$ cat src/rtl/core_pc_pkg.sv
// Shared encodings for the program-counter sequencer: next-PC selects, trap causes and FSM states.
package core_pc_pkg;

  typedef enum logic [1:0] {
    SEL_SEQ    = 2'b00,
    SEL_BRANCH = 2'b01,
    SEL_JAL    = 2'b10,
    SEL_JALR   = 2'b11
  } pc_sel_e;

  typedef enum logic [1:0] {
    CAUSE_NONE     = 2'b00,
    CAUSE_EXT      = 2'b01,
    CAUSE_MISALIGN = 2'b10
  } cause_e;

  typedef enum logic [1:0] {
    ST_RUN  = 2'b00,
    ST_TRAP = 2'b01,
    ST_HALT = 2'b10
  } pc_state_e;

endpackage

$ cat src/rtl/pc_sequencer_if.sv
// Control and observation bundle between the core data path and the PC sequencer.
interface pc_sequencer_if #(
  parameter int XLEN = 32
);
  logic            pc_en;
  logic [1:0]      pc_select;
  logic            comparator;
  logic [XLEN-1:0] immgen_in;
  logic [XLEN-1:0] alu_in;
  logic            trap_req;
  logic            mret;
  logic [XLEN-1:0] pc_value;
  logic [XLEN-1:0] pc_plus4;
  logic [XLEN-1:0] epc;
  logic [1:0]      cause;
  logic            misalign_fault;
  logic            halted;

  modport master (
    output pc_en, pc_select, comparator, immgen_in, alu_in, trap_req, mret,
    input  pc_value, pc_plus4, epc, cause, misalign_fault, halted
  );

  modport slave (
    input  pc_en, pc_select, comparator, immgen_in, alu_in, trap_req, mret,
    output pc_value, pc_plus4, epc, cause, misalign_fault, halted
  );
endinterface

$ cat src/rtl/pc_target_calc.sv
// Combinational next-fetch target and misalignment flag for the current PC.
module pc_target_calc
  import core_pc_pkg::*;
#(
  parameter int XLEN = 32
) (
  input  logic [XLEN-1:0] pc,
  input  logic [1:0]      pc_select,
  input  logic            comparator,
  input  logic [XLEN-1:0] imm,
  input  logic [XLEN-1:0] alu_in,
  output logic [XLEN-1:0] target,
  output logic            misaligned
);

  logic redirect;

  always_comb begin
    redirect = 1'b0;
    target   = pc + XLEN'(4);
    case (pc_sel_e'(pc_select))
      SEL_BRANCH: begin
        if (comparator) begin
          target   = pc + imm;
          redirect = 1'b1;
        end
      end
      SEL_JAL: begin
        target   = pc + imm;
        redirect = 1'b1;
      end
      SEL_JALR: begin
        target   = {alu_in[XLEN-1:1], 1'b0};
        redirect = 1'b1;
      end
      default: ;
    endcase
  end

  // Sequential fetch is always word aligned, so only redirects can fault.
  assign misaligned = redirect && (target[1:0] != 2'b00);

endmodule

$ cat src/rtl/pc_sequencer.sv
// Architectural PC register with trap entry/return and a halt state for nested traps.
//   state   | meaning
//   ST_RUN  | normal execution
//   ST_TRAP | trap handler executing, epc/cause valid
//   ST_HALT | trap taken inside handler; frozen until reset
module pc_sequencer
  import core_pc_pkg::*;
#(
  parameter int              XLEN      = 32,
  parameter logic [XLEN-1:0] RESET_VEC = '0,
  parameter logic [XLEN-1:0] TRAP_VEC  = XLEN'(32'h0000_0100)
) (
  input logic            clk,
  input logic            reset,
  pc_sequencer_if.slave  bus
);

  pc_state_e       state;
  logic [XLEN-1:0] pc_q;
  logic [XLEN-1:0] epc_q;
  cause_e          cause_q;
  logic            fault_q;
  logic            halted_q;
  logic [XLEN-1:0] target;
  logic            misaligned;

  pc_target_calc #(.XLEN(XLEN)) u_target (
    .pc         (pc_q),
    .pc_select  (bus.pc_select),
    .comparator (bus.comparator),
    .imm        (bus.immgen_in),
    .alu_in     (bus.alu_in),
    .target     (target),
    .misaligned (misaligned)
  );

  always_ff @(posedge clk or posedge reset) begin
    if (reset) begin
      state    <= ST_RUN;
      pc_q     <= RESET_VEC;
      epc_q    <= '0;
      cause_q  <= CAUSE_NONE;
      fault_q  <= 1'b0;
      halted_q <= 1'b0;
    end else begin
      fault_q <= 1'b0;
      if (bus.pc_en && state != ST_HALT) begin
        if (bus.trap_req || misaligned) begin
          // An external trap masks a coincident misaligned target.
          fault_q <= misaligned && !bus.trap_req;
          if (state == ST_TRAP) begin
            state    <= ST_HALT;
            halted_q <= 1'b1;
          end else begin
            epc_q   <= pc_q;
            cause_q <= bus.trap_req ? CAUSE_EXT : CAUSE_MISALIGN;
            pc_q    <= TRAP_VEC;
            state   <= ST_TRAP;
          end
        end else if (bus.mret && state == ST_TRAP) begin
          pc_q    <= epc_q;
          cause_q <= CAUSE_NONE;
          state   <= ST_RUN;
        end else begin
          pc_q <= target;
        end
      end
    end
  end

  assign bus.pc_value       = pc_q;
  assign bus.pc_plus4       = pc_q + XLEN'(4);
  assign bus.epc            = epc_q;
  assign bus.cause          = cause_q;
  assign bus.misalign_fault = fault_q;
  assign bus.halted         = halted_q;

endmodule
$ cat src/flat_wrapper.sv
// flat-port wrapper written by rule: the top's interface ports become plain ports
module pc_sequencer_flat import core_pc_pkg::*;
#(
  parameter int              XLEN      = 32,
  parameter logic [XLEN-1:0] RESET_VEC = '0,
  parameter logic [XLEN-1:0] TRAP_VEC  = XLEN'(32'h0000_0100)
)
  (clk, reset, bus_pc_en, bus_pc_select, bus_comparator, bus_immgen_in, bus_alu_in, bus_trap_req, bus_mret, bus_pc_value, bus_pc_plus4, bus_epc, bus_cause, bus_misalign_fault, bus_halted);
  pc_sequencer_if #(.XLEN(XLEN)) bus_i ();
  input logic clk;
  input logic reset;
  input wire logic [$bits(bus_i.pc_en)-1:0] bus_pc_en;
  input wire logic [$bits(bus_i.pc_select)-1:0] bus_pc_select;
  input wire logic [$bits(bus_i.comparator)-1:0] bus_comparator;
  input wire logic [$bits(bus_i.immgen_in)-1:0] bus_immgen_in;
  input wire logic [$bits(bus_i.alu_in)-1:0] bus_alu_in;
  input wire logic [$bits(bus_i.trap_req)-1:0] bus_trap_req;
  input wire logic [$bits(bus_i.mret)-1:0] bus_mret;
  output wire logic [$bits(bus_i.pc_value)-1:0] bus_pc_value;
  output wire logic [$bits(bus_i.pc_plus4)-1:0] bus_pc_plus4;
  output wire logic [$bits(bus_i.epc)-1:0] bus_epc;
  output wire logic [$bits(bus_i.cause)-1:0] bus_cause;
  output wire logic [$bits(bus_i.misalign_fault)-1:0] bus_misalign_fault;
  output wire logic [$bits(bus_i.halted)-1:0] bus_halted;
  assign bus_i.pc_en = bus_pc_en;
  assign bus_i.pc_select = bus_pc_select;
  assign bus_i.comparator = bus_comparator;
  assign bus_i.immgen_in = bus_immgen_in;
  assign bus_i.alu_in = bus_alu_in;
  assign bus_i.trap_req = bus_trap_req;
  assign bus_i.mret = bus_mret;
  assign bus_pc_value = bus_i.pc_value;
  assign bus_pc_plus4 = bus_i.pc_plus4;
  assign bus_epc = bus_i.epc;
  assign bus_cause = bus_i.cause;
  assign bus_misalign_fault = bus_i.misalign_fault;
  assign bus_halted = bus_i.halted;
  pc_sequencer #(.XLEN(XLEN), .RESET_VEC(RESET_VEC), .TRAP_VEC(TRAP_VEC)) u_core (.clk(clk), .reset(reset), .bus(bus_i));
endmodule
$ cat config.mk
export PLATFORM = ihp-sg13g2
export DESIGN_NAME = pc_sequencer_flat
export DESIGN_NICKNAME = d
export VERILOG_FILES = /design/src/rtl/core_pc_pkg.sv /design/src/rtl/pc_sequencer_if.sv /design/src/rtl/pc_target_calc.sv /design/src/rtl/pc_sequencer.sv /design/src/flat_wrapper.sv
export SDC_FILE = /design/constraint.sdc
export NUM_CORES = 1
export LEC_CHECK = 0
export ABC_AREA = 0
export BUFFER_PORTS_ARGS = -buffer_cell sg13g2_buf_2
export CAP_MARGIN = 5
export CORE_MARGIN = 25
export CORE_UTILIZATION = 55
export DETAILED_ROUTE_END_ITERATION = 6
export GPL_TIMING_DRIVEN = 0
export PLACE_DENSITY_LB_ADDON = 0.25
export RECOVER_POWER = 100
export SLEW_MARGIN = 20
export SYNTH_ARGS = -nofsm -noshare
export SYNTH_HDL_FRONTEND = slang
export SYNTH_SLANG_ARGS = --single-unit
$ cat constraint.sdc
create_clock -name clk -period 4.11 [get_ports clk]
set_clock_uncertainty 0.2 [all_clocks]
set_input_delay 0.2055 -clock clk [delete_from_list [all_inputs] [get_ports clk]]
set_output_delay 0.2055 -clock clk [all_outputs]
set_load 0.05 [all_outputs]
# --- Yosys cells after proc, flatten, opt, wreduce, memory -nomap -nowiden ---
# Cells that the tools add are included.
totals:
  ff_bits: 70
  latch_bits: 0
  ramBits: 0
  romBits: 0
  in_bits: 72
  output_inout_bits: 100
  wordCells: 44
  mem_count: 0
op_classes:
  addsub: 2
  multipliers: 0
  n_div: 0
  magnitude_cmp: 0
  eq_ne: 6
  n_shift: 0
  muxes: 15
  bitwise_logic: 1
  n_reduce_logical: 14
op_table:
  columns: ["op", "count"]
  rows:
  - ["32-bit 2-to-1 mux", 4]
  - ["32-bit case mux with 3 select lines", 1]
  - ["32-bit by 3-bit adder with 32-bit output (second input constant)", 1]
  - ["32-bit adder", 1]
  - ["2-bit 2-to-1 mux", 6]
  - ["3-bit AND reduction", 3]
  - ["2-bit by 1-bit == test with 1-bit output (second input constant)", 2]
  - ["2-bit == test (second input constant)", 2]
  - ["1-bit logical AND", 4]
  - ["2-bit != test (second input constant)", 2]
  - ["2-bit AND reduction", 2]
  - ["2-bit nonzero test", 2]
  - ["1-bit 2-to-1 mux", 3]
  - ["1-bit case mux with 2 select lines", 1]
  - ["2-bit OR reduction", 1]
  - ["1-bit logical NOT", 1]
  - ["1-bit logical OR", 1]
  - ["1-bit inverter", 1]

# --- Logic depth before layout (Yosys ltp) ---
# Gate-level depths: netlist of run 1.
logic_depth:
  depth_word: 8
  depth_mapped: 13

# --- Modules after synthesis ---
# A second synthesis of run 1 with hierarchy kept.
unflattened:
  hier_cells: 864
  area_unflattened_um2: 11819.6
modules_own_cells:
  columns: ["module", "n_inst", "cells_each", "area_each_um2", "seq_area_each_um2"]
  rows:
  - ["pc_sequencer", 1, 354, 6582.6, 3429.2]
  - ["pc_target_calc", 1, 510, 5237.0, 0.0]

# --- Worst setup path before layout of run 1 ---
# OpenSTA, ideal clock, no wires.
synth_timing:
  path_kind: "reg2reg"
  startpoint: "reg u_core.pc_q[4], in the netlist u_core.bus.pc_value[4]"
  endpoint: "reg u_core.pc_q[30], in the netlist u_core.bus.pc_value[30]"
  setup_ps: 128
  arrival_time_ps: 2135
  path_slack_ps: 1648
  stages_incl_launch_ff: 14
  n_path_buf: 3
  cell_sequence: "dfrbpq_1 > buf_4 > and4_1 > buf_2 > nand4_1 > nor2_2 > and3_1 > buf_2 > nand3_1 > nor2_1 > nand2_1 > xnor2_1 > a21oi_1 > o21ai_1"
synth_between:
  elab_chain_len: 5
  word_cells_on_any_way: 6
  classes_between: "2 x add/sub; 4 x mux"
synth_rtl:
  columns: ["element", "line_no", "text"]
  rows:
  - ["start: declaration", "pc_sequencer.sv:19", "logic [XLEN-1:0] pc_q;"]
  - ["start signal: assignment", "pc_sequencer.sv:61", "pc_q <= epc_q;"]
  - ["start signal: assignment", "pc_sequencer.sv:65", "pc_q <= target;"]
  - ["32-bit by 3-bit adder with 32-bit output *", null, null]
  - ["net bus_pc_plus4[30]", "flat_wrapper.sv:20", "output wire logic [$bits(bus_i.pc_plus4)-1:0] bus_pc_plus4;"]
  - ["32-bit 2-to-1 mux", "pc_target_calc.sv:23", "if (comparator) begin"]
  - ["32-bit case mux with 3 select lines *", "pc_target_calc.sv:21", "case (pc_sel_e'(pc_select))"]
  - ["32-bit 2-to-1 mux *", "pc_sequencer.sv:60", "end else if (bus.mret && state == ST_TRAP) begin"]
  - ["32-bit 2-to-1 mux *", "pc_sequencer.sv:48", "if (bus.trap_req || misaligned) begin"]
# The timed path passes the listed nets; every way through them passes the cells marked *.
# A chain may end at the register's enable or synchronous reset.

# --- Worst setup path after layout of run 1 ---
layout_timing:
  startpoint: "reg u_core.pc_q[3], in the netlist u_core.bus.pc_value[3]"
  endpoint: "out bus_pc_plus4[30]"
layout_between:
  elab_chain_len: 1
layout_rtl:
  columns: ["element", "line_no", "text"]
  rows:
  - ["32-bit by 3-bit adder with 32-bit output", "pc_sequencer.sv:72", "assign bus.pc_plus4 = pc_q + XLEN'(4);"]
  - ["end: declaration", "flat_wrapper.sv:20", null]
# Every way passes these cells.

==> impl_metrics.ini, run 1 <==
[placed_design]
portBuffers = 160
place_hpwl_microns = 27000
gp_congestion = 0.559
dpl-instance-area_sq_mm = 0.0126

[timing]
period_share = 0.798
setup-tns-final_ns = 0
slew_headroom = 0.840
worst_slew_pin_slew_ns = 0.402
hold_slack_ns = 0.0169
hold_violations = 0
period_needed_ns = 3.28
rsz0062_at_grt = no
timing.fmax_mhz = 305
drv_fanout = 1
maxSlewViolCount = 0
setup_viol = 0

[routing]
vias = 6933
drtIter0Drc = 588
wl_per_cell_microns = 32.5
wl_microns = 33900
vias_per_cell = 6.66
drt_pass1_iterations = 5
antenna_left = 0
drc = 0

[die]
tapCellCount = 0
die_h_microns = 190
rows = 36
core_area_sq_mm = 0.0189
dieArea_sq_mm = 0.0360
start_util = 0.566
ios = 172
die_w_microns = 190

[synthesis]
netlist_instances = 789
synth.top_cell.area_share = 0.320
synth.distinct_cells = 31
synthTopCellsByArea = dfrbpq_1 (32%), xnor2_1 (8.0%), o21ai_1 (7.2%)
avgSynthCellArea_sq_um = 13.6
synth_top_flop_cell = dfrbpq_1
syn_area_sq_mm = 0.0107
yosysTopAreaCell = dfrbpq_1
ys_ff_latch = 70
post-synth-top-count-cell = o21ai_1
ys_top_cells_by_count = o21ai_1 (85), nand2_1 (74), dfrbpq_1 (70), buf_1 (68), nor2_1 (62)
synth-seq-area-share = 0.320
yosys_warnings = 1
syn-num-nets = 861

[critical_path]
cp_common_cell = buf_1
worstSetupStartpoint = u_core.bus.pc_value[3]
reg2regPathDepth = 14
start_kind = register
cp_cell_sequence = dlygate4sd2_1 -> buf_1 -> and4_1 -> buf_1 -> nand4_1 -> nor2_1 -> and3_1 -> buf_1 -> nand3_1 -> nor2_1 -> nand2_1 -> xnor2_1 -> buf_1
required_ns = 3.70
slowest_delay_ns = 0.27
worstPathMaxFanout = 8
crit_type = register to output port
r2r-start = u_core.bus.pc_value[3]
end_kind = output port
cp.arrival_ns = 2.87
cp_slowest_cell = nor2_1

[job]
drv_cap = 0

[cells_and_area]
syn2layout_area_growth_pct = 23.9
antenna_cells = 0
num-fill-cells = 985
nets = 1105
drive_gt1_frac = 0.0836
fin_util = 0.702
finalInstanceArea_sq_mm = 0.0133

[grt]
first_global_vias = 6785
grt_usage = 0.124
grt_start_max_net_pins = 17
antenna_found_initial = 0
grt_pass1_wl_microns = 50000
grt.overflow.total = 0

[worst_hold_path]
hp-class = input port to register
hold_path_depth = 4
min-delay-start = bus_alu_in[21]

[clock_network]
cts_buffer_depth = 2
clkSlewWorstSetupHoldPaths_ns = 0.03
postCtsSetupBuffers = 0
clkSinkCount = 70
clk_latency_ns = 0.30
cts_tree = done
htreeDepth = 4
cts_buffers = 17
clock-root-buffer = buf_8

[power_and_ir_drop]
ir_worst_vdd_mv = 4.87
power_density_mw_per_mm2 = 359
p_leak_nw = 428

[status]
status = finished with violations
violations = fanout limit
-- through the flow --
step	setup slack, ns	power [mW]	cells
final	0.830	4.77	1041
after global routing	0.663	5.00	1041
after CTS	1.23	4.86	1041
after detailed placement	1.39	3.98	1009
after global placement	1.57	3.87	949
after floorplan	1.65	3.21	789
-- final timing paths --
check                                     endpoint  slack, ns
setup / recovery                  bus_pc_plus4[30]       0.83
hold / removal             u_core.bus.pc_value[21]       0.02
setup reg to reg           u_core.bus.pc_value[31]       1.02
hold reg to reg                  u_core.bus.halted       0.09
max in group asynchronous  u_core.bus.pc_value[22]       2.97
min in group asynchronous  u_core.bus.pc_value[13]       0.34
-- worst max-delay path: cells and delay by family, from the launching register on --
kind	cells	cell delay [ns]
xor+xnor	1	0.13
simple gates	7	1.31
buf+inv	5	0.93
flops	1	0.19
-- cell type report --
cell class              count  area, sq um  share of cell area
clock buffers              17          749              0.0564
multi-input cells         609         6470               0.487
clock inverters            10         54.4             0.00410
plain buffers              82          648              0.0487
flip-flops and latches     70         3430               0.258
repair buffers            225         1790               0.135
inverters                  28          152              0.0115
-- layer usage --
layer	vias to the layer above	wire, microns	global-route usage
Metal5	-	36	0
Metal4	3	3150	0.0157
Metal3	402	15400	0.199
Metal2	3214	15300	0.292
Metal1	3314	-	-
-- report_power, final --
part	internal [mW]	switching (mW)
Sequential	1.30	0.109
Combinational	0.763	1.73
Clock	0.589	0.271
-- layout by cell type, fill, tap and decap left out, types with 2 or more instances in the layout --
master,count
and2_1,13
buf_16,16
buf_1,232
dfrbpq_1,70
nor2b_1,5
and3_1,6
nor4_1,9
mux2_1,29
a221oi_1,36
buf_8,2
nand2b_1,14
and4_1,4
nor3_1,28
nor2_1,63
buf_4,3
xnor2_1,59
nand2_1,74
a21oi_1,45
nand4_1,14
or3_1,7
nand3_1,27
xor2_1,22
dlygate4sd3_1,5
buf_2,65
a22oi_1,18
nand3b_1,7
o21ai_1,85
a21o_1,31
inv_1,38
or2_1,11
-- kinds of logic (layout without fill, tap and decap cells) --
family	Yosys count	in the layout	synth area share
AO/OA/AOI/OAI	216	216	0.215
XOR/XNOR	81	81	0.110
buffers and inverters	110	362	0.0773
flip-flops	70	70	0.320
multiplexers	29	29	0.0490
AND/OR/NAND/NOR	283	283	0.230
-- state kept, by name, summed over array words and instances (netlist names) --
signal / cells
u_core.bus.epc: 32
u_core.bus.pc_value: 32
u_core.bus.cause: 2
u_core.state: 2
u_core.bus.halted: 1
u_core.bus.misalign_fault: 1
-- what timing repair did --
item,in CTS,in global routing
hold buffers,5,0
endpoints found under the hold margin,6,0
resized for setup,0,0
(Power assumes the default switching activity.)
==> inputs of run 2 (changes only) <==
- ABC_AREA: 0 -> 1
- CORE_UTILIZATION: 55 -> 54
- clock period: 4.11 -> 3.2 ns (I/O delays scaled with it)
==> impl_metrics.ini, run 2 <==
[clock_network]
clkSinkCount = 70
cts_buffers = 17
cts_buffer_depth = 2
clock-root-buffer = buf_4
htreeDepth = 4
clk_latency_ns = 0.34
cts_tree = done
clkSlewWorstSetupHoldPaths_ns = 0.04

[cells_and_area]
antenna_cells = 0
most-common-layout-cells = buf_1 (217), nand2_1 (140), buf_2 (136), o21ai_1 (89), inv_1 (88)
drive_gt1_frac = 0.220
syn2layout_area_growth_pct = 41.9
layout_commonest_cell = buf_1
finalInstanceArea_sq_mm = 0.0136
nets = 1239

[grt]
antenna_found_initial = 0
grt.overflow.total = 0
first_global_vias = 6845
grt_usage = 0.130
grt_start_max_net_pins = 17
grt_pass1_wl_microns = 48900

[status]
violations = fanout limit, setup timing
status = finished with violations

[worst_hold_path]
hold_end = u_core.bus.pc_value[1]
hold_path_depth = 6
min-delay-start = bus_alu_in[1]
hp-class = input port to register

[routing]
antenna_left = 0
drtIter0Drc = 627
vias_per_cell = 6.08
dr_wl_metal3_microns = 13800
vias = 7142
drt_pass1_iterations = 7
wl_per_cell_microns = 27.7
route.metal4.wl_microns = 3200
wl_microns = 32500
wl_metal2_microns = 15400
drc = 0

[timing]
slew_headroom = 0.873
maxSlewViolCount = 0
rsz0062_at_grt = yes
timing.fmax_mhz = 302
worst_slew_pin_slew_ns = 0.318
setup_viol = 8
hold_violations = 0
period_share = 1.03
worst_slack_ns = -0.110
period_needed_ns = 3.31
drv_fanout = 1

[critical_path]
slowest_delay_ns = 0.20
crit_type = register to output port
cp.arrival_ns = 2.95
worstPathMaxFanout = 2
required_ns = 2.84
end_kind = output port
r2r-start = u_core.bus.pc_value[2]
r2r-end = u_core.bus.pc_value[31]
reg2regPathDepth = 37
start_kind = register
cp_slowest_cell = dfrbpq_2
rrSetupSlack_ns = -0.04

[die]
rows = 34
die_w_microns = 183
core_area_sq_mm = 0.0171
dieArea_sq_mm = 0.0336
start_util = 0.562
ios = 172
tapCellCount = 0
die_h_microns = 183

[synthesis]
synth_xor_area_frac = 0.0514
synth-seq-area-share = 0.357
synth_top_flop_cell = dfrbpq_1
synth.distinct_cells = 27
synth.top_cell.area_share = 0.357
avgSynthCellArea_sq_um = 12.4
yosys_warnings = 1
post-synth-top-count-cell = nand2_1
yosysTopAreaCell = dfrbpq_1
syn-num-nets = 845
synth_comb_area_leader = simple AND/OR/NAND/NOR gates
synth_mux_area_frac = 0
synthTopCellsByArea = dfrbpq_1 (36%), nand2_1 (11%), o21ai_1 (8.4%)
netlist_instances = 773
syn_area_sq_mm = 0.00961
ys_ff_latch = 70
yosys.area_share.simple = 0.361
synth_compound_area_frac = 0.147
ys_top_cells_by_count = nand2_1 (145), o21ai_1 (89), inv_1 (81), dfrbpq_1 (70), nand3_1 (63)

[placed_design]
place_hpwl_microns = 23300
dpl-instance-area_sq_mm = 0.0114
portBuffers = 170
gp_congestion = 0.574
pre_cts_slack_ns = -0.134

[power_and_ir_drop]
ir_worst_vdd_mv = 7.51
power_density_mw_per_mm2 = 409
p_leak_nw = 324

[job]
drv_cap = 0
-- run 2: changes by cell type after synthesis, moves of 11 or more --
cell | before | now
xor2_1 | 22 | 5
inv_1 | 28 | 81
nand2b_1 | 14 | 40
nor3_1 | 28 | 0
nand3_1 | 27 | 63
xnor2_1 | 59 | 29
a21o_1 | 31 | 3
mux2_1 | 29 | 0
nand2_1 | 74 | 145
buf_1 | 68 | 27
nor2_2 | 1 | 12
a221oi_1 | 36 | 8
nand2_2 | 0 | 37
or2_1 | 11 | 0
-- run 2: worst max path at each step --
| stage | start | end | slack [ns] | depth (start not counted) |
|---|---|---|---|---|
| finish | u_core.bus.pc_value[3] | bus_pc_plus4[31] | -0.11 | 28 |
| global route | u_core.bus.pc_value[3] | bus_pc_plus4[31] | -0.33 | 28 |
| CTS | u_core.bus.pc_value[2] | bus_pc_plus4[31] | -0.05 | 28 |
| detailed placement | u_core.bus.pc_value[3] | u_core.bus.pc_value[31] | -0.13 | 31 |
| global placement | u_core.bus.pc_value[3] | u_core.bus.pc_value[31] | -0.07 | 31 |
| floorplan | u_core.bus.pc_value[2] | u_core.bus.pc_value[31] | -0.21 | 31 |
-- run 2: repair_timing --
action	4_1_cts	5_1_grt
hold buffers	33	0
hold endpoints to repair	35	0
pin swaps	17	40
gates resized for setup	30	38
endpoints found under the setup margin	10	31
setup buffers	143	53
cloned	0	0
-- run 2: worst max-delay path: cells and delay by family (launching register included) --
family                 cells  cell delay, ns
AND/OR/NAND/NOR           23            2.02
buffers and inverters      4            0.25
flip-flops                 1            0.20
XOR/XNOR                   1            0.14
-- run 2: kinds of logic (layout without fill, tap and decap cells) --
group	after synthesis	after routing
simple gates	400	400
buf+inv	122	524
flops	70	70
compound gates	147	147
xor+xnor	34	34
-- run 2: per-stage QoR --
| step | hold slack, ns | util | std cells | power (mW) | TNS (ns) |
|---|---|---|---|---|---|
| after global placement | 0.0747 | 0.653 | 943 | 4.53 | -0.103 |
| final | 0.0311 | 0.798 | 1175 | 5.57 | -0.415 |
| after floorplan | 0.0875 | - | 773 | 3.78 | -0.457 |
| after global routing | 0.0223 | 0.798 | 1175 | 5.85 | -3.57 |
| after detailed placement | 0.0792 | 0.670 | 983 | 4.62 | -0.343 |
| after CTS | 0.0152 | 0.798 | 1186 | 5.40 | -0.286 |
-- run 2: cell type report --
cell class	instances	area [sq um]
flip-flops and latches	70	3440
clock inverters	10	54.4
fillers	739	3450
clock buffers	17	392
inverters	91	523
repair buffers	375	3520
plain buffers	31	290
multi-input cells	581	5420
-- run 2: layer usage --
metal | vias up | part of all wire | track usage
Metal1 | 3381 | - | -
Metal2 | 3313 | 0.47 | 0.325
Metal3 | 440 | 0.43 | 0.193
Metal4 | 8 | 0.098 | 0.0196
Metal5 | - | 0.0022 | 0
-- run 2: power breakdown --
part	internal (mW)	switching (mW)
Clock	0.386	0.263
Sequential	1.66	0.210
Combinational	0.990	2.06
==> inputs of run 3 (changes only) <==
--- a/config.mk
+++ b/config.mk
@@ -16,3 +16,2 @@
 export RECOVER_POWER = 100
-export SLEW_MARGIN = 20
 export SYNTH_ARGS = -nofsm -noshare
==> constraint.sdc (replaced) <==
create_clock -name clk -period 3.2 [get_ports clk]
set_clock_uncertainty 0.2 [all_clocks]
set_input_delay 0.32 -clock clk [delete_from_list [all_inputs] [get_ports clk]]
set_output_delay 0.32 -clock clk [all_outputs]
set_load 0.05 [all_outputs]
==> impl_metrics.ini, run 3 (synthesis results as in run 2) <==
[routing]
vias = 7027
drc = 0
drtIter0Drc = 676
wl_microns = 32600
wl_per_cell_microns = 28.4
drt_pass1_iterations = 5
vias_per_cell = 6.12
antenna_left = 0

[timing]
drv_fanout = 1
worst_slew_pin_slew_ns = 0.299
rsz0062_at_grt = yes
period_needed_ns = 3.68
hold_violations = 0
slew_headroom = 0.881
worst_slack_ns = -0.476
setup_viol = 13
maxSlewViolCount = 0
timing.fmax_mhz = 272
period_share = 1.15

[cells_and_area]
fin_util = 0.769
drive_gt1_frac = 0.215
layout_commonest_cell = buf_1
stdcell_count = 1148
antenna_cells = 0
nets = 1212
most-common-layout-cells = buf_1 (228), nand2_1 (144), buf_2 (128), o21ai_1 (89), inv_1 (88)
syn2layout_area_growth_pct = 36.8
finalInstanceArea_sq_mm = 0.0131

[power_and_ir_drop]
p_leak_nw = 338
power_density_mw_per_mm2 = 424
ir_worst_vdd_mv = 7.59

[clock_network]
clkSinkCount = 70
cts_buffers = 17
clkSlewWorstSetupHoldPaths_ns = 0.03
clock-root-buffer = buf_4
clk_latency_ns = 0.34
htreeDepth = 4
cts_tree = done
cts_buffer_depth = 2

[status]
status = finished with violations
violations = fanout limit, setup timing

[grt]
first_global_vias = 6836
grt.overflow.total = 0
grt_usage = 0.134
grt_start_max_net_pins = 17
antenna_found_initial = 0
grt_pass1_wl_microns = 49800

[critical_path]
required_ns = 2.68
slowest_delay_ns = 0.20
cp_slowest_cell = dfrbpq_2
start_kind = register
crit_type = register to output port
cp.arrival_ns = 3.16
worstPathMaxFanout = 2
end_kind = output port
cp_common_cell = buf_1

[worst_hold_path]
hp-class = input port to register

[placed_design]
dpl-instance-area_sq_mm = 0.0114
dp_cells = 983
place_hpwl_microns = 23300
gp_congestion = 0.574
portBuffers = 170

[job]
drv_cap = 0

[die]
rows = 34
die_h_microns = 183
core_area_sq_mm = 0.0171
start_util = 0.562
ios = 172
tapCellCount = 0
die_w_microns = 183
dieArea_sq_mm = 0.0336
==> run 3: repair_timing <==
action                     in CTS  in global routing
hold buffers                    1                  0
pin swaps                      16                 37
hold endpoints to repair        1                  0
setup endpoints to repair      12                 32
setup buffers                 217                 67
resized for setup              41                 16
==> run 3: power breakdown <==
part | switching, mW | total [mW] | internal, mW
Sequential | 0.213 | 1.87 | 1.66
Clock | 0.267 | 0.653 | 0.386
Combinational | 2.06 | 3.05 | 0.987
==> run 3: layout make-up <==
cell class | instances | area (sq um)
buffer | 31 | 290
clock buffer | 17 | 392
clock inverter | 10 | 54.4
fill | 807 | 3940
inverter | 91 | 523
multi-input combinational | 581 | 5400
sequential | 70 | 3440
timing repair buffer | 348 | 3050
==> run 3: per-stage QoR <==
stage | setup TNS [ns] | hold WS, ns | worst slack, ns | total power, mW
4_1_cts | -2.80 | 0.00719 | -0.222 | 5.43
3_3_place_gp | -0.869 | 0.0747 | -0.145 | 4.53
5_1_grt | -6.47 | 0.0166 | -0.620 | 5.85
6_report | -2.80 | 0.0209 | -0.476 | 5.57
2_1_floorplan | -0.608 | 0.0875 | -0.213 | 3.78
3_5_place_dp | -1.24 | 0.0792 | -0.197 | 4.62
==> run 3: metal layers <==
metal	vias up	GRT usage	wire, microns
Metal1	3334	-	-
Metal2	3245	0.339	15600
Metal3	431	0.192	13700
Metal4	17	0.0221	3150
Metal5	-	0	148
==> run 3: path summary, 6_finish.rpt <==
check / cells past startpoint / slack (ns) / startpoint / to
hold / removal: 3 / 0.02 / bus_trap_req / u_core.bus.cause[0]
hold reg to reg: 1 / 0.10 / u_core.bus.halted / u_core.bus.halted
max in group asynchronous: 7 / 1.69 / reset / u_core.bus.cause[0]
min in group asynchronous: 4 / 0.30 / reset / u_core.bus.pc_value[29]
setup / recovery: 35 / -0.48 / u_core.bus.pc_value[3] / bus_pc_plus4[10]
setup reg to reg: 39 / -0.26 / u_core.bus.pc_value[3] / u_core.bus.pc_value[10]
==> run 3: worst max-delay path, delay by kind of cell (launching register included) <==
| kind | cells | cell delay (ns) |
|---|---|---|
| AND/OR/NAND/NOR | 6 | 0.51 |
| buffers and inverters | 28 | 2.00 |
| XOR/XNOR | 1 | 0.14 |
| flip-flops | 1 | 0.20 |
